File: src/rtl/m_wb_arb_pkg.sv
// Shared widths, source-tag encoding and helpers for the writeback arbiter.
package m_wb_arb_pkg;
  localparam int AW   = 5;   // register-file address width
  localparam int XLEN = 32;  // datapath width
  localparam int NREG = 32;  // architectural registers (width of the pending mask)

  // Which source loaded the output register; only long-unit writes are
  // reported in the pending mask.
  typedef enum logic {
    TAG_PIPE = 1'b0,
    TAG_LONG = 1'b1
  } src_tag_e;

  // One-hot decode of a destination register.
  function automatic logic [NREG-1:0] onehot_rd(input logic [AW-1:0] rd);
    onehot_rd     = '0;
    onehot_rd[rd] = 1'b1;
  endfunction
endpackage

File: src/rtl/m_wb_fifo.sv
// Small synchronous FIFO for long-unit results. Exposes per-entry valid/rd
// so the parent can build a pending-destination mask without reading data.
module m_wb_fifo
  import m_wb_arb_pkg::*;
#(
  parameter int DEPTH = 2
) (
  input  logic                        i_clk,
  input  logic                        i_rst,
  input  logic                        i_push,
  input  logic [AW-1:0]               i_push_rd,
  input  logic [XLEN-1:0]             i_push_data,
  input  logic                        i_pop,
  output logic [AW-1:0]               o_head_rd,
  output logic [XLEN-1:0]             o_head_data,
  output logic [$clog2(DEPTH):0]      o_count,
  output logic [DEPTH-1:0]            o_ent_valid,
  output logic [DEPTH-1:0][AW-1:0]    o_ent_rd
);
  localparam int PW = $clog2(DEPTH);

  logic [DEPTH-1:0][AW-1:0] r_rd;
  logic [XLEN-1:0]          r_data [DEPTH];
  logic [DEPTH-1:0]         r_vld;
  logic [PW-1:0]            r_wptr;
  logic [PW-1:0]            r_rptr;
  logic [PW:0]              r_count;

  // Payload storage: written on push only, no reset needed.
  always_ff @(posedge i_clk) begin
    if (i_push) begin
      r_rd[r_wptr]   <= i_push_rd;
      r_data[r_wptr] <= i_push_data;
    end
  end

  // Pointers, occupancy and per-entry valid bits; pointers wrap naturally
  // because DEPTH is a power of two.
  always_ff @(posedge i_clk) begin
    if (i_rst) begin
      r_wptr  <= '0;
      r_rptr  <= '0;
      r_count <= '0;
      r_vld   <= '0;
    end else begin
      if (i_pop) begin
        r_rptr        <= r_rptr + 1'b1;
        r_vld[r_rptr] <= 1'b0;
      end
      if (i_push) begin
        r_wptr        <= r_wptr + 1'b1;
        r_vld[r_wptr] <= 1'b1;
      end
      case ({i_push, i_pop})
        2'b10:   r_count <= r_count + 1'b1;
        2'b01:   r_count <= r_count - 1'b1;
        default: r_count <= r_count;
      endcase
    end
  end

  assign o_head_rd   = r_rd[r_rptr];
  assign o_head_data = r_data[r_rptr];
  assign o_count     = r_count;
  assign o_ent_valid = r_vld;
  assign o_ent_rd    = r_rd;
endmodule

File: src/rtl/m_wb_arb.sv
// Writeback arbiter / WB pipeline register in front of the single RF write
// port. The pipeline always wins; long-unit results wait in a FIFO and the
// pipeline is stalled once the FIFO head has lost STARVE_MAX times in a row.
//
// Long-unit handshake: a result transfers on a posedge where w_l_valid and
// w_l_ready are both 1. w_l_ready depends only on registered occupancy, and
// once w_l_valid is raised the producer holds rd/data until the transfer.
module m_wb_arb
  import m_wb_arb_pkg::*;
#(
  parameter int DEPTH      = 2,
  parameter int STARVE_MAX = 4
) (
  input  logic             w_clk,
  input  logic             w_rst,
  input  logic             w_p_valid,
  input  logic [AW-1:0]    w_p_rd,
  input  logic [XLEN-1:0]  w_p_data,
  input  logic             w_l_valid,
  input  logic [AW-1:0]    w_l_rd,
  input  logic [XLEN-1:0]  w_l_data,
  output logic             w_l_ready,
  output logic             w_stall,
  output logic [NREG-1:0]  w_pend_mask,
  output logic             w_we,
  output logic [AW-1:0]    w_wa,
  output logic [XLEN-1:0]  w_wd
);
  localparam int              PW       = $clog2(DEPTH);
  localparam int              SW       = $clog2(STARVE_MAX + 1);
  localparam logic [PW:0]     FULL_CNT = (PW + 1)'(DEPTH);
  localparam logic [SW-1:0]   SMAX     = SW'(STARVE_MAX);

  logic [AW-1:0]             w_head_rd;
  logic [XLEN-1:0]           w_head_data;
  logic [PW:0]               w_count;
  logic [DEPTH-1:0]          w_ent_valid;
  logic [DEPTH-1:0][AW-1:0]  w_ent_rd;
  logic                      w_fifo_empty;
  logic                      w_p_win;
  logic                      w_l_take;
  logic                      w_pop;
  logic                      w_bypass;
  logic                      w_push;

  logic                      r_we;
  logic [AW-1:0]             r_wa;
  logic [XLEN-1:0]           r_wd;
  src_tag_e                  r_tag;
  logic [SW-1:0]             r_starve;

  // rd=0 from either source is a non-write: the pipeline counts as idle and
  // a long result is accepted and dropped.
  assign w_fifo_empty = (w_count == '0);
  assign w_l_ready    = (w_count < FULL_CNT);
  assign w_p_win      = w_p_valid && (w_p_rd != '0);
  assign w_l_take     = w_l_valid && w_l_ready && (w_l_rd != '0);
  assign w_pop        = !w_p_win && !w_fifo_empty;
  assign w_bypass     = !w_p_win && w_fifo_empty && w_l_take;
  assign w_push       = w_l_take && !w_bypass;
  assign w_stall      = (r_starve == SMAX);

  m_wb_fifo #(.DEPTH(DEPTH)) u_fifo (
    .i_clk       (w_clk),
    .i_rst       (w_rst),
    .i_push      (w_push),
    .i_push_rd   (w_l_rd),
    .i_push_data (w_l_data),
    .i_pop       (w_pop),
    .o_head_rd   (w_head_rd),
    .o_head_data (w_head_data),
    .o_count     (w_count),
    .o_ent_valid (w_ent_valid),
    .o_ent_rd    (w_ent_rd)
  );

  // Output register load: pipeline, then FIFO head, then long-unit bypass.
  always_ff @(posedge w_clk) begin
    if (w_rst) begin
      r_we  <= 1'b0;
      r_wa  <= '0;
      r_wd  <= '0;
      r_tag <= TAG_PIPE;
    end else if (w_p_win) begin
      r_we  <= 1'b1;
      r_wa  <= w_p_rd;
      r_wd  <= w_p_data;
      r_tag <= TAG_PIPE;
    end else if (w_pop) begin
      r_we  <= 1'b1;
      r_wa  <= w_head_rd;
      r_wd  <= w_head_data;
      r_tag <= TAG_LONG;
    end else if (w_bypass) begin
      r_we  <= 1'b1;
      r_wa  <= w_l_rd;
      r_wd  <= w_l_data;
      r_tag <= TAG_LONG;
    end else begin
      r_we  <= 1'b0;
    end
  end

  // Starvation counter: counts consecutive cycles a waiting head loses to
  // the pipeline, saturating; any pop or an empty FIFO clears it.
  always_ff @(posedge w_clk) begin
    if (w_rst || w_fifo_empty || w_pop) begin
      r_starve <= '0;
    end else if (w_p_win && (r_starve != SMAX)) begin
      r_starve <= r_starve + 1'b1;
    end
  end

  // Pending-destination mask: buffered long results plus a long result
  // currently sitting in the output register.
  always_comb begin
    w_pend_mask = '0;
    for (int i = 0; i < DEPTH; i++) begin
      if (w_ent_valid[i]) w_pend_mask = w_pend_mask | onehot_rd(w_ent_rd[i]);
    end
    if (r_we && (r_tag == TAG_LONG)) w_pend_mask = w_pend_mask | onehot_rd(r_wa);
  end

  assign w_we = r_we;
  assign w_wa = r_wa;
  assign w_wd = r_wd;

  // The pipeline must not present a result while stalled.
  a_no_pvalid_in_stall: assert property (@(posedge w_clk) disable iff (w_rst)
    !(w_stall && w_p_valid))
    else $error("protocol violation: w_p_valid asserted while w_stall");
endmodule
File: config.mk
export PLATFORM = ihp-sg13g2
export DESIGN_NAME = m_wb_arb
export DESIGN_NICKNAME = d
export VERILOG_FILES = /design/src/rtl/m_wb_arb_pkg.sv /design/src/rtl/m_wb_fifo.sv /design/src/rtl/m_wb_arb.sv
export SDC_FILE = /design/constraint.sdc
export NUM_CORES = 1
export LEC_CHECK = 0
export ABC_CLOCK_PERIOD_IN_PS = 3600
export BUFFER_PORTS_ARGS = -buffer_cell sg13g2_buf_2
export CAP_MARGIN = 25
export CORE_ASPECT_RATIO = 0.8
export CORE_MARGIN = 25
export CORE_UTILIZATION = 33
export CTS_BUF_LIST = sg13g2_buf_8 sg13g2_buf_16
export CTS_CLUSTER_SIZE = 7
export DETAILED_ROUTE_END_ITERATION = 10
export SYNTH_ARGS = -nofsm -noshare
export SYNTH_HDL_FRONTEND = slang
export SYNTH_SLANG_ARGS = --single-unit
File: constraint.sdc
create_clock -name w_clk -period 3.6 [get_ports w_clk]
set_clock_uncertainty 0.15 [all_clocks]
set_input_delay 0.54 -clock w_clk [delete_from_list [all_inputs] [get_ports w_clk]]
set_output_delay 0.54 -clock w_clk [all_outputs]
set_load 0.01 [all_outputs]
Word-level counts from Yosys, hierarchy flattened. Memories as Yosys holds them, arrays and structs flattened. A register that Yosys moved wholly into a read port is not among the register bits. Index checks and enable logic that the tools add are counted.

Add/sub/neg operators: 5. Reduce and logical (&&, ||, !) cells: 26. Bitwise logic cells: 5. Magnitude comparators: 11. Equal/unequal tests: 4. Multiplexer cells: 37.

Operators with widths (count): $mux 32 (6); $or 32x32->32 (2); $mux 5 (6); $lt 5x6->1 const B (3); $demux 1 s5 (3); $ge 5x1->1 const B (3); $logic_and 1x1->1 (14); $mux 1 (14); $bwmux 10 (1); $reduce_bool 5->1 (2); $mux 2 (3); $demux 5 s1 (1); $lt 1x2->1 const B (2); $pmux 2 s2 (1); $reduce_bool 2->1 (2); $add 3x1->3 const B (1); $eq 3x3->1 const B (1); $logic_not 1->1 (3); $ne 3x3->1 const B (1); $reduce_bool 3->1 (1); $add 1x1->1 const B (2); $add 2x1->2 const B (1); $and 2x2->2 (1); $demux 1 s1 (2); 10 further kinds (12).

Input port bits: 78. Output and inout bits: 72. Bits in registers: 58. Word-level logic and storage cells: 100. Memory bits (writable): 64. Memories: 1.

Memories: u_fifo.r_data (depth 2, width 32, rd ports 1, clocked after Yosys merged registers in 1, wr ports 1, line m_wb_fifo.sv:23) `logic [XLEN-1:0] r_data [DEPTH];`.

Depth between registers and ports, before layout. Gate-level depths: netlist (run 1).

Word-level depth: 10. Mapped depth: 8. Depth with buffers taken out: 5.

Cells and area by module. From an unflattened synthesis (run 1), not the netlist that was laid out.

Cells, all modules: 685. Area total of the unflattened synthesis: 12799.3 sq um.

Modules (own cells, without submodules): m_wb_fifo (seq. area each 3968.1 sq um, cells an instance 228, instances 1, area an instance 6406.6 sq um); m_wb_arb (seq. area each 2057.5 sq um, cells an instance 457, instances 1, area an instance 6392.6 sq um).

Least setup slack after synthesis (run 1). Ideal clock, no wire load.

Path kind: input port to flip-flop. Start: input port w_p_rd[3]. End: memory u_fifo.r_data[1][12]. Arrival time: 1.341 ns. Buffers on the path: 3. Setup slack: 1.987 ns. Stages on the path: 8. Required time: 3.328 ns. Setup time: 0.122 ns. Path through: nor3_2 > a21o_1 > nand2b_1 > nand4_1 > buf_2 > buf_8 > buf_8 > mux2_1.

Word-level cells in the longest chain between the ends: 9.

RTL lines: from (decl) (line m_wb_arb.sv:17) `input logic [AW-1:0] w_p_rd,`; $reduce_bool 5->1 (line m_wb_arb.sv:56) `assign w_p_win = w_p_valid && (w_p_rd != '0);`; $logic_and 1x1->1 (line m_wb_arb.sv:56); $logic_not 1->1 (line m_wb_arb.sv:59) `assign w_bypass = !w_p_win && w_fifo_empty && w_l_take;`; $logic_and 1x1->1 (2 in a row) (line m_wb_arb.sv:59); $logic_not 1->1 (line m_wb_arb.sv:60) `assign w_push = w_l_take && !w_bypass;`; $logic_and 1x1->1 (line m_wb_arb.sv:60); $mux 1 (line m_wb_fifo.sv:31) `if (i_push) begin`; $mux 1 (not written as such) (line m_wb_fifo.sv:33) `r_data[r_wptr] <= i_push_data;`; to (decl) (line m_wb_fifo.sv:23).

Every way passes these cells.

Worst setup path after layout (run 1).
Start: register u_fifo.r_rd (netlist bit u_fifo.o_ent_rd[6]). End: output port w_pend_mask[10].

Word-level cells in the longest chain between the ends: 8. Elaborated cells between the ends (all ways): 9. Those cells by class: order compare: 2; mux: 4; bitwise: 2; reduce/logical: 1.

RTL lines: from (decl) (line m_wb_fifo.sv:22) `logic [DEPTH-1:0][AW-1:0] r_rd;`; from (signal, indexed assignment) (line m_wb_fifo.sv:32) `r_rd[r_wptr] <= i_push_rd;`; $lt 5x6->1 (not written as such) / $ge 5x1->1 (equally long branches) (line m_wb_arb_pkg.sv:17) `onehot_rd[rd] = 1'b1;`; $logic_and 1x1->1 (not written as such) (line m_wb_arb_pkg.sv:17); $mux 1 (not written as such) (line m_wb_arb_pkg.sv:17); $demux 1 s5 * (line m_wb_arb_pkg.sv:17); $or 32x32->32 * (line m_wb_arb.sv:119) `if (w_ent_valid[i]) w_pend_mask = w_pend_mask | onehot_rd(w_ent_rd[i]);`; $mux 32 * (line m_wb_arb.sv:119); $or 32x32->32 (line m_wb_arb.sv:121) `if (r_we && (r_tag == TAG_LONG)) w_pend_mask = w_pend_mask | onehot_rd(r_wa);`; $mux 32 * (line m_wb_arb.sv:121); to (decl) (line m_wb_arb.sv:24) `output logic [NREG-1:0] w_pend_mask,`.

Mark *: on every way between the ends. The rest lies on a longest branch, timed or not.

==> results of run 1 <==
==> power by group through the flow <==
| stage | clock [mW] | combinational (mW) | sequential [mW] |
|---|---|---|---|
| after global routing | 1.95 | 0.611 | 2.38 |
| after floorplan | 0 | 0.440 | 2.31 |
| after detailed placement | 0 | 0.551 | 2.37 |
| after CTS | 1.87 | 0.555 | 2.36 |
| after global placement | 0 | 0.543 | 2.36 |
| final | 1.85 | 0.553 | 2.35 |
==> metal layers <==
metal / vias up / global-route usage, % / routed length [um]
Metal1: 2996 / - / -
Metal2: 2531 / 13.6 / 13000
Metal3: 113 / 12.0 / 14600
Metal4: 10 / 0.0523 / 562
Metal5: - / 0 / 22
==> cells by family (layout without fill, tap and decap cells) <==
logic type                count (synthesis)  in the layout  share of synthesized area [%]
and+or+nand+nor                         216            216                           15.1
AOI/OAI and AO/OA                       152            152                           11.9
DFF                                     123            123                           49.5
muxes                                   111            111                           16.5
buffers and inverters                    72            268                           6.46
xor gates and xnor gates                  4              4                          0.477
other                                     1            123                         0.0596
==> final cells by class <==
cell class	instances	area [um^2]	share of cell area [%]
tie cells	123	893	5.72
clock buffers	49	1500	9.63
inverters	14	76.2	0.488
flip-flops and latches	123	6030	38.6
repair buffers	200	1730	11.1
clock inverters	5	27.2	0.174
multi-input cells	483	5360	34.3
==> registers in the layout (all words and copies together) (netlist names), named ones only <==
register,count
w_wa,5
r_tag,1
r_starve,3
u_fifo.o_count,2
u_fifo.o_ent_valid,2
u_fifo.o_ent_rd,10
u_fifo.r_rptr,1
u_fifo.r_wptr,1
w_wd,32
u_fifo.r_data,64
w_we,1
==> worst reg2reg max path, stage by stage (launching register included) <==
cell and delay (ns):
dfrbpq_1 0.22, or2_1 0.19, buf_1 0.18, nor4_2 0.39, buf_1 0.25, buf_1 0.21
nand2_1 0.10, o21ai_1 0.06
==> cell usage in the layout (no fill, tap or decap), drive strengths merged <==
master,netlist,layout
or3,1,1
nor3,55,55
buf,58,249
dfrbpq,123,123
nand3,2,2
mux2,111,111
nand3b,3,3
nor2b,3,3
and3,12,12
xnor2,4,4
o21ai,73,73
inv,14,19
tiehi,1,123
nand4,2,2
nand2,46,46
nor4,1,1
nand2b,7,7
a22oi,34,34
nor2,82,82
or2,2,2
a21oi,44,44
a21o,1,1
==> per-stage QoR <==
step / setup slack [ns] / power, mW / utilization, % / std cells / hold WS, ns
after global routing: 1.22 / 4.94 / 42.9 / 997 / 0.144
after CTS: 1.36 / 4.78 / 42.9 / 997 / 0.132
after global placement: 1.26 / 2.90 / 38.7 / 943 / 0.124
after floorplan: 1.99 / 2.75 / - / 801 / 0.125
final: 1.41 / 4.75 / 42.9 / 997 / 0.127
after detailed placement: 1.18 / 2.92 / 38.7 / 943 / 0.126
==> how the worst max path moves through the flow <==
stage                                 start  slack [ns]  cells after the start                        endpoint
5_1_grt        u_fifo.o_ent_rd[6]$_DFFE_PP_        1.22                      5                 w_pend_mask[10]
2_1_floorplan                     w_p_rd[3]        1.99                      8  u_fifo.r_data[1][12]$_DFFE_PP_
6_report       u_fifo.o_ent_rd[6]$_DFFE_PP_        1.41                      5                 w_pend_mask[10]
3_5_place_dp                      w_p_rd[3]        1.18                      9           w_wd[13]$_SDFFE_PP0P_
4_1_cts        u_fifo.o_ent_rd[6]$_DFFE_PP_        1.36                      5                 w_pend_mask[10]
3_3_place_gp                      w_l_rd[0]        1.26                      9  u_fifo.r_data[0][16]$_DFFE_PP_
==> run summary, run 1 <==
Counting along the longest clock path gives a buffer depth of 3. The portion of synthesized cell area occupied by the leading cell type was 49.5%; the number of endpoints failing setup at the final stage was 0. The critical-path maximum fanout is 8, and the first-pass GRT wire length is 42.3 mm.

Relative to the synthesized area, the layout overhead comes to 28.2%. Post-placement cell area: 14,100 um^2. The worst setup path is captured at an output port. Along the worst hold path, the cell count comes to 2. The clock share of power is 38.9%.

The initial utilization of the core area, before any placement, comes to 33.5%. TritonCTS built the clock tree. The detailed-route wire length is 28.3 mm, and the number of global-route vias before repair is 6,095. The synthesized netlist occupies a cell area of 12,200 um^2. The total number of vias came out at 5,650. The via density per instance is 5.67.

Number of endpoints with negative hold slack in the final report: 0. The yosys synthesis warning count is 1, and the number of violations of the max-capacitance limit is 0. The final count of pins violating max slew is 0. The worst hold path begins at w_wa[3]$_SDFFE_PP0P_.

The largest total area in the synthesized netlist belongs to dfrbpq_1. The delay of the slowest critical-path stage is 0.43 ns, and the count of routing violations after the opening detailed-route iteration is 249. The share of total power dissipated in combinational logic is 11.6%.

The repair_antennas step left the layout with diodes totalling 0. Measured against its own limit, the worst slew margin works out to 76.5%. Buffers added to address setup during post-CTS repair amount to 0. The remaining global-route overflow is 0. The final reports fail on fanout limit. By count the netlist is led by dfrbpq_1, mux2_1, nor2_1. In this run the critical register-to-register path is captured at w_wd[13]$_SDFFE_PP0P_. After filler insertion, the fill cell instance count of the layout stands at 2,219.

Dividing the detail-routed wire length by the instance count gives 28.3 um. In the synthesized netlist the dominant register cell turns out to be dfrbpq_1. The cell family with the largest share of critical-path delay is simple AND/OR/NAND/NOR gates. The H-tree was split into 5 levels.

The run gives 1.72 ns as the reg-to-reg setup timing slack. The analysis attributes to net switching a power of 911 uW. The number of buffers and inverters on the critical path is 2. The clock period could shrink to 2.19 ns. TritonCTS created 49 clock buffers.

The run finished, with violations left. The placer's final routability congestion estimate came out at 0.583. The run gives 1 as the max-fanout violation count. Post-detailed-route DRC marker count: 0. Synthesis produced 679 cells. In this run the power density over the cells is 304 nW/um^2. In this run the mean area of a mapped cell was 17.9 um^2. The sequential-to-total area share from yosys stat is 49.5%, and the switching share of power is 19.2%.

The internal power of the cells totals 3.84 mW. In this run, post-CTS repair resized a total of 0 instances. Endpoint of the worst hold path: w_wa[3]$_SDFFE_PP0P_. After legalization and detailed placement, the total HPWL measured 22.6 mm. The finished cells cover 15,600 um^2.

The floorplan die height works out to 222 um. In the post-synthesis netlist, the cell with the most instances is dfrbpq_1. For the maximum operating frequency, the log shows 457 MHz. Dividing the final minimum period by the clock period gives 60.8%.

The floorplan step defined a core boundary enclosing 36,400 um^2. On the critical path, the stage with the largest delay is an instance of nor3_1. The net count reported at finish was 1,072. During placement, the flow inserted port buffers numbering 149. Setup repair after global routing left no endpoint under its margin. Cells with a size suffix above 1 make up 20.9% of the layout. The number of cells on the worst reg-to-reg path was 7. In this run the worst hold path is classified as register to register.

Across the VDD grid, the largest voltage drop is 2710 uV. The number of synthesized register bits was 123; the sequential fraction of design power was 49.5%. After routing, the total negative slack on setup checks comes to 0 ns. Sorting the synthesized cells by area gives the leading types as dfrbpq_1, mux2_1, o21ai_1. The initial antenna violation count was 0; the data arrival time of the worst path was 1.50 ns. The post-detailed-route count of antenna-violating nets was 0; the slew at the pin with the worst max-slew slack was 0.589 ns. The worst-skew pair later-pin latency came out at 0.37 ns. The critical register-to-register path startpoint was u_fifo.o_count[0]$_SDFFE_PP0P_. The buffer type at the clock tree root is buf_8.

The number of rows created at floorplan was 45; the standby leakage power was 1400 nW. For this run, the total global-route usage over all layers was measured as 6.41%. For the number of search-and-repair iterations in the first detailed-routing pass, the log shows 4.

The width of the die is 265 um. In this run, post-CTS hold repair placed 0 buffers. Pin placement for this block handled 150 I/O pins. After synthesis, the netlist uses 29 different library cells.

Required time at the endpoint of the critical path: 2.91 ns. The startpoint-to-endpoint class of the critical path was register to output port. The floorplan step defined a die boundary enclosing 58,700 um^2. The number of clock sinks is 123. The clock-pin slew of the registers on the worst-case setup and hold paths is 0.03 ns, and the maximum number of pins on one net before global-route repair is 17.

The signal on the critical path passes through inv_1 -> nor3_1 -> a22oi_1 -> o21ai_1 -> buf_2. The inserted tap cell count came out at 0. The kind of start point of the critical path is a register.
No activity file was read; power rests on OpenSTA's default activity.
==> run 2: changes to the inputs <==
Settings changed: ABC_CLOCK_PERIOD_IN_PS 3600 to 1900.
Clock period 3.6 ns to 1.9 ns, I/O delays scaled along.
==> run 2 against run 1 <==
Compared with the run above: the flow still finishes with violations (fanout limit); cell count rose by 8.4%; non-clock buffer count rose by 84; global-route usage rose by 0.35 points; via count rose by 5.8%; register-to-register slack got worse by 1.6 ns; sequential power rose by 90%; clock-buffer cell count did not move; wire length rose by 7.2%; combinational power rose by 110%; sequential share of layout area fell by 3.0 points.
==> run summary, run 2 (same netlist as run 1, synthesis figures left out) <==
In this run the post-CTS setup repair buffer count came out at 0. The cell that appears most often on the critical path is dlygate4sd3_1. Core area: 36,400 um^2.

The worst setup path is launched from an input port. After floorplanning, the core was divided into 45 placement rows. The number of buffers and inverters on the critical path is 4. The die is 265 um wide.

The post-detailed-route DRC marker count is 0, and the worst supply voltage drop on vdd is 25,500 uV. The run gives 0.14 ns as the reg-to-reg setup timing slack. In the layout the commonest cells are buf_2, dfrbpq_1, tiehi, mux2_1, nor2_1. The path class of the tightest hold or removal check is input port to register. Adding up every negative setup slack in the final design gives 0 ns.

After detailed routing, the number of vias per cell comes to 5.53. The max-fanout violation count is 1. Of the cells placed in the final design, the portion with a size suffix greater than 1 is 21.0%. Startpoint-to-endpoint class of the critical path: input port to register. The number of global-route vias before repair was 6,429.

The cell with the largest stage delay on the worst path was dlygate4sd3_1. Clock tree synthesis selected as its root buffer the cell buf_8. The worst pin sits at a relative slew slack of 79.3%. The filler cell count in the final layout was 2,132; the number of search-and-repair iterations in the first detailed-routing pass was 4.

TritonCTS built the clock tree. For the number of ports placed on the die boundary, the log shows 150. Traced cell by cell, the critical path runs through dlygate4sd3_1 -> buf_2 -> nor3_2 -> a21oi_2 -> buf_1 -> mux2_1 -> o21ai_1 -> a21oi_1 -> dlygate4sd3_1. In this run the static leakage power is 1340 nW. The tools report the count of routing violations after the opening detailed-route iteration as 215. Tap insertion was completed with 0 tapcells. For this run, the total global-route usage over all layers was measured as 6.76%. The logs give 0 for the initial antenna violation count and 46.5% for the core occupancy in the finished layout. For the starting density of the core, the log shows 33.5%. The checks that failed: fanout limit. The H-tree level count is 5.

From bottom edge to top edge, the die measures 222 um. The clock reaches the later pin of the worst-skew pair after 0.36 ns. Global routing finished with a remaining overflow of 0. The maximum clock insertion buffer count was 3. Summing all flip-flop and latch instances after layout gives 6030 um^2. Once detailed placement completed, the half-perimeter wirelength came to 23.1 mm. Leaving out fill and tap cells, the most frequent cell in the layout is buf_2. Net switching is 19.2% of the power. Power spread over the standard cell area amounts to 539 nW/um^2.

The post-route fraction of the period consumed by the critical path works out to 95.7%. Number of clock sinks: 123. Along the worst path, the maximum fanout reaches 8. Final hold analysis gives a worst-case slack of 0.0338 ns. Entering global routing, the biggest net connects 17 pins. The clock-pin slew of the registers on the worst-case setup and hold paths was 0.02 ns. The number of port buffers works out to 149. The number of diodes is 0. Counting flops per register, the top entry is u_fifo.r_data. The flip-flop count of the largest register after layout was 64. Setup violations remaining at the end of the flow were counted as 0.

Broken down by cell family, the worst path's largest delay share belongs to buffers and inverters. Dividing the detail-routed wire length by the instance count gives 28.0 um. The tool flagged a number of max-cap violations equal to 0.

STA classifies the critical path endpoint as a register. The Metal2 layer usage reported by global route came out at 15.1%. Detailed-route wire length: 30.3 mm. The data arrival time of the worst path is 1.91 ns. The flow ran to the end, but the final reports show violations. The final critical delay including setup and external delays works out to 1.82 ns. The sequential fraction of design power was 48.9%. The routed layout has 5,975 vias.

The delay of the slowest critical-path stage is 0.39 ns, and the reported net switching power is 1.75 mW. Combinational cells account for 12.9% of the total power. The run gives 49 as the TritonCTS buffer count.

In the final design database the tool counted 1,156 nets. The full die area was 58,700 um^2; the slew at the pin with the worst max-slew slack was 0.518 ns. For the number of endpoints with negative hold slack in the final report, the log shows 0. The required time at the endpoint of the critical path was 1.99 ns; the global-route Metal4 utilization was 0.0598%. Post-detailed-route count of antenna-violating nets: 0. In the final layout, the multi-input gates occupy 5360 um^2.

The clock share of power is 38.3%. The first global-routing pass estimated 45.2 mm of wire. The internal portion of the total power is 7.37 mW. Placer's final routability congestion estimate: 0.585. The most heavily used metal layer in global routing is Metal2.

The run gives 0 as the final count of pins violating max slew. Setup repair after global routing left no endpoint under its margin. The Metal3 track utilization from global routing is 12.1%, and the maximum operating frequency is 550 MHz. Relative area change from synthesis to final layout: 38.9%.
-- run 2: layer usage --
metal	routed length [um]	part of all wire (%)
Metal2	15000	49
Metal3	14900	49
Metal4	441	1.5
Metal5	0	0
-- run 2: metrics by stage --
stage | setup slack (ns) | power [mW] | instances | cell area (um^2)
6_report | 0.0819 | 9.12 | 1081 | 16900
5_1_grt | 0.0214 | 9.46 | 1081 | 16900
4_1_cts | 0.0748 | 9.15 | 1081 | 16900
3_5_place_dp | 0.194 | 5.55 | 958 | 14300
3_3_place_gp | 0.212 | 5.53 | 958 | 14300
2_1_floorplan | 0.542 | 5.21 | 801 | 13100
-- run 2: layout make-up --
class / count / area share (%)
sequential: 123 / 35.6
multi-input combinational: 483 / 31.7
timing repair buffer: 284 / 17.9
clock buffer: 49 / 8.89
tie: 123 / 5.27
inverter: 14 / 0.450
clock inverter: 5 / 0.161
-- run 2: what timing repair did --
action,in CTS,in global routing
hold endpoints to repair,106,0
endpoints found under the setup margin,0,1
hold buffers,69,0
resized for setup,0,1
-- run 2: path summary, 6_finish.rpt --
check / startpoint / end / cells after the start
max: w_l_rd[0] / w_wd[29]$_SDFFE_PP0P_ / 9
min: w_p_data[20] / w_wd[20]$_SDFFE_PP0P_ / 3
max reg2reg: register / w_wd[29]$_SDFFE_PP0P_ / 8
min reg2reg: w_wa[3]$_SDFFE_PP0P_ / w_wa[3]$_SDFFE_PP0P_ / 2
-- run 2: tightest hold or removal path, delay by kind of cell --
kind,cells,cell delay (ns)
compound gates,2,0.15
buf+inv,1,0.06
-- run 2: power by group through the flow --
stage | sequential (mW) | clock, mW | combinational, mW
after global placement | 4.48 | 0 | 1.05
final | 4.46 | 3.49 | 1.17
after CTS | 4.47 | 3.52 | 1.17
after floorplan | 4.38 | 0 | 0.833
after global routing | 4.51 | 3.66 | 1.28
after detailed placement | 4.49 | 0 | 1.07
==> run 3: changes to the inputs <==
Settings changed: SYNTH_HIERARCHICAL from default to 1.
==> run 3 against run 2 <==
Compared with the run above: the run still ends with fanout limit unresolved; global-route usage is 0.20 points lower; combinational power grew to 2.6 times the previous value; cell count fell by 0.74%; sequential share of layout area is 0.63 points lower; sequential power grew 22%; register-to-register slack improved by 0.14 ns; die area is 4.0% higher; synthesized area is 5.1% higher; hold slack got worse by 0.0078 ns; total power up 31%; non-clock buffer count is 14 lower.
==> run summary, run 3 <==
The run finished, with violations left. The final reports fail on fanout limit. The finished layout holds 1,073 standard cells, fillers aside. Clock-pin slew of the registers on the worst-case setup and hold paths: 0.02 ns. The number of buffers and inverters on the critical path came out at 2.

By area, the combinational part of the netlist is dominated by multiplexers. Leaving out fill and tap cells, the most frequent cells in the layout are buf_2, mux2_1, dfrbpq_1, tiehi, o21ai_1. Summing the areas of all xor and xnor instances in the mapped netlist gives 0.567% of the synthesized area. Number of violations of the max-capacitance limit: 0. The floorplan step set the die height to 226 um.

The tools report the total routing usage reported by global routing as 6.55%. After synthesis, the netlist uses 32 different library cells. Buffers inserted during clock tree synthesis total 49. The floorplan has 46 rows.

The cell family contributing the most delay on the critical path is simple AND/OR/NAND/NOR gates. For this run, the detailed router's first-pass iteration total came to 5. Setup repair after global routing could not meet its margin everywhere. Of the post-synthesis cell area, the dominant cell type holds 47.1%.

Counting tap cells, the placed design contains a total of 980 instances. Detailed placement finished with a half-perimeter wire length of 23.6 mm. The run gives 0 as the buffer count from post-CTS setup fixing. The standby leakage power came out at 1420 nW. The worst supply voltage drop on vdd is 7880 uV, and the simple-gate area share of the yosys netlist is 12.0%. The final count of pins violating max slew was 0.

The most common library cell in the layout ignoring fill and taps was buf_2. The inserted tap cell count is 0, and the yosys synthesis warning count is 4. Most common cell in the synthesized netlist: mux2_1. STA classifies the critical path endpoint as an output port.

The critical path is of the register to output port type. Routability-driven placement finished with a final weighted congestion of 0.540. The routed layout has 6,163 vias. The run gives 150 as the number of ports placed on the die boundary. Data on the critical path is required at its endpoint by 1.46 ns. Number of global-route vias before repair: 6,647. In this run the remaining antenna-violating nets after routing total 0. By count the netlist is led by mux2_1, dfrbpq_1, o21ai_1. The cell with the largest stage delay on the worst path is nand2_1. For the initial antenna violation count, the log shows 0. In the post-synthesis netlist, the biggest area contributors are dfrbpq_1, mux2_1, o21ai_1. The critical-path maximum fanout works out to 8. For the core area, the log shows 38,100 um^2.

After global routing the overflow that remains totals 0. The run gives 123 as the number of clock sinks. The flip-flop count of the largest register after layout was 64; the data arrival time of the worst path was 1.33 ns. The repair_antennas step left the layout with diodes totalling 0. The die covers 61,100 um^2.

For this block, the routed nets add up to 30.5 mm of wire. Entering global routing, the biggest net connects 17 pins. The share of cells above drive strength 1 is 21.4%, and the multiplexer share of the synthesized area is 20.8%. In this run the worst hold path is classified as input port to register. The number of endpoints with negative hold slack in the final report was 0. The tree is rooted in a buf_8.

The run gives 1 as the max-fanout violation count. The post-synthesis cell area came out at 12,800 um^2. The sequential cell area in the final layout was 6030 um^2; the number of synthesized register bits was 123.

The signal on the critical path passes through inv_1 -> nor3_1 -> nand2_1 -> o21ai_1 -> buf_2. In this run the power density over the cells is 693 nW/um^2. For the setup TNS, the log shows 0 ns. Dividing the synthesized area by the synthesized cell count gives 18.7 um^2.

The sequential-to-total area share from yosys stat is 47.1%. Derived from the worst setup path, the maximum achievable clock frequency is 566 MHz. The detailed router finished its first iteration with 240 violations. Measured against its own limit, the worst slew margin works out to 87.7%. The share of the synthesized area in compound gates (AO/OA/AOI/OAI) is 11.5%. Dividing the detail-routed wire length by the instance count gives 28.4 um. The width of the die is 270 um. The clock period could shrink to 1.77 ns. The kind of start point of the critical path is a register. Buffers placed on the I/O ports in this run total 149.

For this run, the leading register cell type out of synthesis is dfrbpq_1. For this run, design rule violations remaining after detail routing come to 0. The delay of the slowest critical-path stage works out to 0.27 ns.

In the finished design, the share of the clock period the worst path needs comes to 93.0%. The starting density of the core was 33.6%; the relative area change from synthesis to final layout was 34.6%. The design draws 11.9 mW. The longest clock path from root to sink contains 3 buffers. The worst-skew pair later-pin latency was 0.37 ns.

The first global-routing pass estimated 46.1 mm of wire. Counting the fill cells in the layout gives 2,311. The slew at the pin with the worst max-slew slack is 0.308 ns, and the net count reported at finish is 1,148. TritonCTS built the clock tree. The footprint of the multi-input gates came out at 5770 um^2.

Setup violations remaining at the end of the flow were counted as 0. The via density per instance came out at 5.74. The synthesized design spends more area on one cell type than any other, namely dfrbpq_1. In this run the number of H-tree levels came out at 5. Counting flops per register, the top entry is u_fifo/r_data. After technology mapping, the gate count stands at 685.
[run 3: cell count changes after synthesis, sizes merged, moves of 32 or more]
cell   change
nor2      -71
nor3      -40
a21oi     -37
inv       +37
mux2      +36
nand4     +32
[run 3: worst min-delay path, stage by stage]
cell and delay, ns:
buf_2 0.06, inv_1 0.03, mux2_1 0.09, o21ai_1 0.05
[run 3: where the power goes]
group,internal (mW),total [mW],switching [mW]
sequential,4.94,5.43,0.492
clock,2.50,3.50,1.01
combinational,1.62,3.00,1.38
total,9.06,11.9,2.88
[run 3: cells by family (layout without fill, tap and decap cells)]
kind of cell           after synthesis  count (layout)
AO/OA/AOI/OAI                      150             150
multiplexers                       147             147
flip-flops                         123             123
AND/OR/NAND/NOR                    150             150
other                                2             123
buffers and inverters              108             375
XOR/XNOR                             5               5
[run 3: area by class of cell]
type                    count  share of cell area (%)
inverters                  51                    1.61
clock inverters             5                   0.158
clock buffers              49                    8.73
flip-flops and latches    123                    35.0
multi-input cells         452                    33.5
repair buffers            270                    15.8
tie cells                 123                    5.18
[run 3: worst paths after layout]
| check | from | to | slack [ns] | cells past startpoint |
|---|---|---|---|---|
| worst max register to register | u_fifo/o_count[1]$_SDFFE_PP0P_ | w_wd[7]$_SDFFE_PP0P_ | 0.28 | 7 |
| worst min-delay path | w_p_data[24] | w_wd[24]$_SDFFE_PP0P_ | 0.03 | 4 |
| worst max-delay path | r_tag$_SDFFE_PP0P_ | w_pend_mask[20] | 0.13 | 5 |
| worst min register to register | w_wd[1]$_SDFFE_PP0P_ | w_wd[1]$_SDFFE_PP0P_ | 0.14 | 2 |
[run 3: per-stage QoR]
stage	hold slack [ns]	instance area (um^2)	utilization, %	worst slack, ns
4_1_cts	0.000400	17200	45.2	0.0969
3_5_place_dp	0.134	15000	39.5	0.0715
5_1_grt	0.00338	17200	45.2	-0.0128
3_3_place_gp	0.132	15000	39.5	0.0831
6_report	0.0260	17200	45.2	0.134
2_1_floorplan	0.128	13700	-	0.112
[run 3: what timing repair did]
action,CTS,global route
resized for setup,2,0
endpoints found under the setup margin,8,1
pin swaps,0,0
hold buffers,39,0
hold endpoints to repair,74,0
[run 3: layer usage]
metal,wire [um],global-route usage [%],part of all wire [%],up-vias
Metal2,15500,15.4,51,2792
Metal3,14200,11.3,46,136
Metal5,12,0,0.039,-
Metal1,-,-,-,3231
Metal4,793,0,2.6,4
